<file path="config.mk">
export PLATFORM = asap7
export DESIGN_NAME = uart_rx
export DESIGN_NICKNAME = d
export VERILOG_FILES = /design/src/rtl/uart_rx.sv
export SDC_FILE = /design/constraint.sdc
export NUM_CORES = 1
export LEC_CHECK = 0
export BUFFER_PORTS_ARGS = -buffer_cell BUFx2_ASAP7_75t_R
export CAP_MARGIN = 10
export CORE_UTILIZATION = 59
export CORNER = BC
export CTS_CLUSTER_DIAMETER = 15
export DETAILED_ROUTE_END_ITERATION = 10
export GPL_TIMING_DRIVEN = 0
export PLACE_DENSITY = 0.8
export SYNTH_ARGS = -nofsm -noshare
export SYNTH_HDL_FRONTEND = slang
export SYNTH_SLANG_ARGS = --single-unit
</file>
<file path="constraint.sdc">
# times in ps, capacitances in fF
create_clock -name CLK -period 255 [get_ports CLK]
set_input_delay 51 -clock CLK [delete_from_list [all_inputs] [get_ports CLK]]
set_output_delay 51 -clock CLK [all_outputs]
set_load 10 [all_outputs]
</file>
<file path="src/rtl/uart_rx.sv">
// rtl/uart_rx.sv - 8N1 UART receiver with mid-bit sampling, valid/ready byte output, framing and overrun flags
module uart_rx #(
    parameter int CLK_FREQ      = 48_000_000,
    parameter int UART_CLK_FREQ = 115_200,
    parameter bit RX_INVERT     = 1'b0
) (
    input  logic       CLK,
    input  logic       RST,
    input  logic       UART_RX,
    output logic [7:0] RX_DATA,
    output logic       RX_VALID,
    input  logic       RX_READY,
    output logic       RX_FRAME_ERR,
    output logic       RX_OVERRUN,
    output logic       RX_BUSY
);
    localparam int CYCLES_PER_BIT = CLK_FREQ / UART_CLK_FREQ;
    localparam int HALF_BIT       = CYCLES_PER_BIT / 2;
    localparam int CNT_W          = $clog2(CYCLES_PER_BIT) + 1;

    localparam logic [CNT_W-1:0] BIT_LAST  = CNT_W'(CYCLES_PER_BIT - 1);
    localparam logic [CNT_W-1:0] HALF_LAST = CNT_W'(HALF_BIT - 1);
    localparam logic [CNT_W-1:0] CNT_ONE   = CNT_W'(1);

    generate
        if (CYCLES_PER_BIT < 4) begin : g_baud_check
            $error("uart_rx: CLK_FREQ / UART_CLK_FREQ must be at least 4");
        end
    endgenerate

    typedef enum logic [2:0] {
        S_IDLE,
        S_START,
        S_DATA,
        S_STOP,
        S_BREAK
    } state_t;

    state_t           state;
    logic [CNT_W-1:0] cnt;
    logic [2:0]       idx;
    logic [7:0]       shreg;
    logic             rx_meta;
    logic             rx_sync;
    logic             rx_s;

    assign rx_s = rx_sync ^ RX_INVERT;

    always_ff @(posedge CLK or posedge RST) begin
        if (RST) begin
            rx_meta      <= 1'b1;
            rx_sync      <= 1'b1;
            state        <= S_IDLE;
            cnt          <= '0;
            idx          <= '0;
            shreg        <= '0;
            RX_DATA      <= 8'h00;
            RX_VALID     <= 1'b0;
            RX_FRAME_ERR <= 1'b0;
            RX_OVERRUN   <= 1'b0;
            RX_BUSY      <= 1'b0;
        end else begin
            rx_meta      <= UART_RX;
            rx_sync      <= rx_meta;
            RX_FRAME_ERR <= 1'b0;
            RX_OVERRUN   <= 1'b0;
            // A consumed byte drops valid; a delivery in the same cycle re-raises it below.
            if (RX_VALID && RX_READY) begin
                RX_VALID <= 1'b0;
            end

            case (state)
                S_IDLE: begin
                    cnt <= '0;
                    if (!rx_s) begin
                        state   <= S_START;
                        RX_BUSY <= 1'b1;
                    end
                end
                S_START: begin
                    if (cnt == HALF_LAST) begin
                        cnt <= '0;
                        idx <= '0;
                        if (!rx_s) begin
                            state <= S_DATA;
                        end else begin
                            state   <= S_IDLE;
                            RX_BUSY <= 1'b0;
                        end
                    end else begin
                        cnt <= cnt + CNT_ONE;
                    end
                end
                S_DATA: begin
                    if (cnt == BIT_LAST) begin
                        cnt   <= '0;
                        shreg <= {rx_s, shreg[7:1]};
                        if (idx == 3'd7) begin
                            state <= S_STOP;
                        end else begin
                            idx <= idx + 3'd1;
                        end
                    end else begin
                        cnt <= cnt + CNT_ONE;
                    end
                end
                S_STOP: begin
                    if (cnt == BIT_LAST) begin
                        cnt <= '0;
                        if (rx_s) begin
                            state   <= S_IDLE;
                            RX_BUSY <= 1'b0;
                            if (!RX_VALID || RX_READY) begin
                                RX_DATA  <= shreg;
                                RX_VALID <= 1'b1;
                            end else begin
                                RX_OVERRUN <= 1'b1;
                            end
                        end else begin
                            state        <= S_BREAK;
                            RX_FRAME_ERR <= 1'b1;
                        end
                    end else begin
                        cnt <= cnt + CNT_ONE;
                    end
                end
                S_BREAK: begin
                    // Held-low line reports one framing error, then waits for idle.
                    cnt <= '0;
                    if (rx_s) begin
                        state   <= S_IDLE;
                        RX_BUSY <= 1'b0;
                    end
                end
                default: begin
                    state   <= S_IDLE;
                    cnt     <= '0;
                    RX_BUSY <= 1'b0;
                end
            endcase
        end
    end
endmodule
</file>
==> flow_metrics.env <==
export IMPL_rsz0062_at_grt="no"
export IMPL_seq_area_frac_synth_pct=54.3
export IMPL_skew_ps=3.49
export IMPL_worstSetupStartpoint="cnt[2]$_DFF_PP0_"
export IMPL_grt_pass1_wl_um=680
export IMPL_hold_start="UART_RX"
export IMPL_power_mw=0.304
export IMPL_ctsRootBufferMaster="BUFx2"
export IMPL_yosys_warnings=1
export IMPL_clk_latency_ps=38
export IMPL_gp_congestion=0.509
export IMPL_max_clock_path_buffers=2
export IMPL_drive_gt1_share_pct=31.5
export IMPL_nets=238
export IMPL_clk_pin_slew_ps=24
export IMPL_synth_cell_types=27
export IMPL_holdPathStages=1
export IMPL_cp_cell_sequence="OR5x2, OR5x1, BUFx6f, OR4x2, AND2x2, AOI21x1"
export IMPL_place_hpwl_um=291
export IMPL_hp_class="primary input to register"
export IMPL_switching_power_mw=0.0816
export IMPL_grt_pass1_vias=1571
export IMPL_worstPathArrival_ps=274
export IMPL_wl_m3_um=206
export IMPL_internal_power_mw=0.223
export IMPL_syn_to_final_growth_pct=19.4
export IMPL_fmax_mhz=4030
export IMPL_highest_layer="M5"
export IMPL_status="completed"
export IMPL_crit_slowest_cell="DFFASRHQNx1"
export IMPL_p_leak_nw=17.0
export IMPL_regArea_um2=14.4
export IMPL_m2Wirelength_um=145
export IMPL_critPathKind="register to register"
export IMPL_crit_fanout=10
export IMPL_routedWlPerCell_um=1.39
export IMPL_hold_slack_ps=10.0
export IMPL_timing_max_cap_violations=0
export IMPL_routed_wl_um=392
export IMPL_syn_inst=173
export IMPL_ioPinCount=16
export IMPL_synth_top_area_share_pct=54.3
export IMPL_vdd_drop_max_v=0.00218
export IMPL_die_y_um=8.70
export IMPL_required_ps=281
export IMPL_period_share_pct=97.4
export IMPL_grt_max_degree=39
export IMPL_swShare_pct=26.8
export IMPL_tightest_slew_ps=234
export IMPL_combPwrFrac_pct=4.0
export IMPL_hold_buffers=0
export IMPL_post_route_util_pct=73.5
export IMPL_tritoncts="built"
export IMPL_gr_usage_all_layers_pct=6.83
export IMPL_multiInputGateArea_um2=10.6
export IMPL_finalHoldViolations=0
export IMPL_row_count=24
export IMPL_drtIter0Drc=49
export IMPL_avgSynthCellArea_um2=0.153
export IMPL_syn_area_um2=26.5
export IMPL_htreeDepth=2
export IMPL_end_kind="register"
export IMPL_ys_seq_elements=38
export IMPL_drc_errors=0
export IMPL_r2r_cells=6
export IMPL_cts_buffers=5
export IMPL_final_setup_tns_ps=0
export IMPL_vias=1653
export IMPL_rrSetupSlack_ps=7
export IMPL_finalSetupViolations=0
export IMPL_power_frac_seq_pct=48.1
export IMPL_wl_m4_um=28
export IMPL_port_buffer_count=15
export IMPL_fin_crit_ps=248
export IMPL_nFillCells=219
export IMPL_slowest_delay_ps=55
export IMPL_vias_per_cell=5.84
export IMPL_powerDensity_mw_per_mm2=9620
export IMPL_clock_sinks=38
export IMPL_layout_common_cells="38 x DFFASRHQNx1, 38 x TIEHIx1, 26 x AND2x2, 25 x BUFx2, 23 x INVx1"
export IMPL_yosys_top_cells_area="DFFASRHQNx1 54%, AND2x2 8.6%, AOI21x1 7.0%, INVx1 3.8%, AND3x1 3.6%"
export IMPL_antenna_diode_count=0
export IMPL_rr_startpoint="cnt[2]$_DFF_PP0_"
export IMPL_final_antenna_net_count=0
export IMPL_fp_coreArea_um2=43.0
export IMPL_grt_overflow=0
export IMPL_die_area_um2=75.7
export IMPL_fp_dieW_um=8.70
export IMPL_synth_top_cell_by_area="DFFASRHQNx1"
export IMPL_slew_viol_final=0
export IMPL_cp_start_kind="register"
export IMPL_first_pass_iters=2
export IMPL_start_util_pct=61.6
export IMPL_clkPwrFrac_pct=47.9
export IMPL_maxSlewHeadroom_pct=27.0
power groups by stage:
stage | combinational [mW] | clock (mW) | sequential [mW]
floorplan | 0.00982 | 0 | 0.151
global placement | 0.0117 | 0 | 0.151
CTS | 0.0118 | 0.148 | 0.146
finish | 0.0121 | 0.146 | 0.146
global route | 0.0130 | 0.155 | 0.147
detailed placement | 0.0118 | 0 | 0.151
final timing paths:
check	end
setup / recovery	RX_DATA[4]$_DFFE_PP0P_
hold / removal	rx_meta$_DFF_PP1_
setup reg to reg	RX_DATA[4]$_DFFE_PP0P_
hold reg to reg	rx_s$_DFF_PP1_
max in group asynchronous	rx_s$_DFF_PP1_
min in group asynchronous	shreg[5]$_DFFE_PP0P_
registers in the layout, summed over array words and instances, names as in the netlist:
name and count:
RX_FRAME_ERR 1, cnt 10, RX_VALID 1, RX_BUSY 1
idx 3, shreg 8, state 3, rx_meta 1
rx_s 1, RX_DATA 8, RX_OVERRUN 1
worst max-delay path, delay by kind of cell (launching register included):
kind,cells,cell delay (ps)
simple gates,4,149
compound gates,1,9
flops,1,55
buf+inv,1,21
cells in the mapped netlist (all sizes together):
master	n
AND3	11
MAJ	1
NOR2	4
AND2	26
NAND3	1
XOR2	2
OR5	4
AOI22	1
OR4	3
AO21	5
BUF	5
INV	23
DFFASRHQN	38
OR3	7
OAI21	2
NOR3	1
AOI21	16
OA21	6
NAND2	10
AO32	1
AND4	1
TIEHI	1
OR2	4
cell families after synthesis:
kind of cell,Yosys count,synth area share (%)
AOI/OAI and AO/OA,31,12.9
adders and majority gates,1,0.495
xor gates and xnor gates,2,1.21
other,1,0.165
and+or+nand+nor,72,25.5
buffers and inverters,28,5.45
DFF,38,54.3
timing repair:
| action | in CTS | in global routing |
|---|---|---|
| pin swaps | 0 | 1 |
| gates resized for setup | 0 | 0 |
| endpoints found under the setup margin | 8 | 8 |
| setup buffers | 2 | 0 |
| cloned | 0 | 0 |
stage by stage:
step	setup slack (ps)	instances	area, µm²
global placement	3.59	273	30.6
CTS	3.17	283	31.6
detailed placement	1.05	273	30.6
floorplan	15.4	210	28.1
finish	6.62	283	31.6
global route	3.43	283	31.6
metal layers:
metal,track usage [%],vias up
M1,-,648
M5,2.49,0
M6,0,0
M2,14.3,923
M3,14.1,66
M7,0,-
M4,2.54,16
layout make-up:
type	instances	area share [%]
tap	48	4.42
timing repair buffer	17	4.01
inverter	23	3.18
sequential	38	45.5
clock buffer	8	2.67
tie	38	5.25
buffer	5	1.38
multi-input combinational	106	33.5
Note: power is estimated with default switching activity, not from simulation.
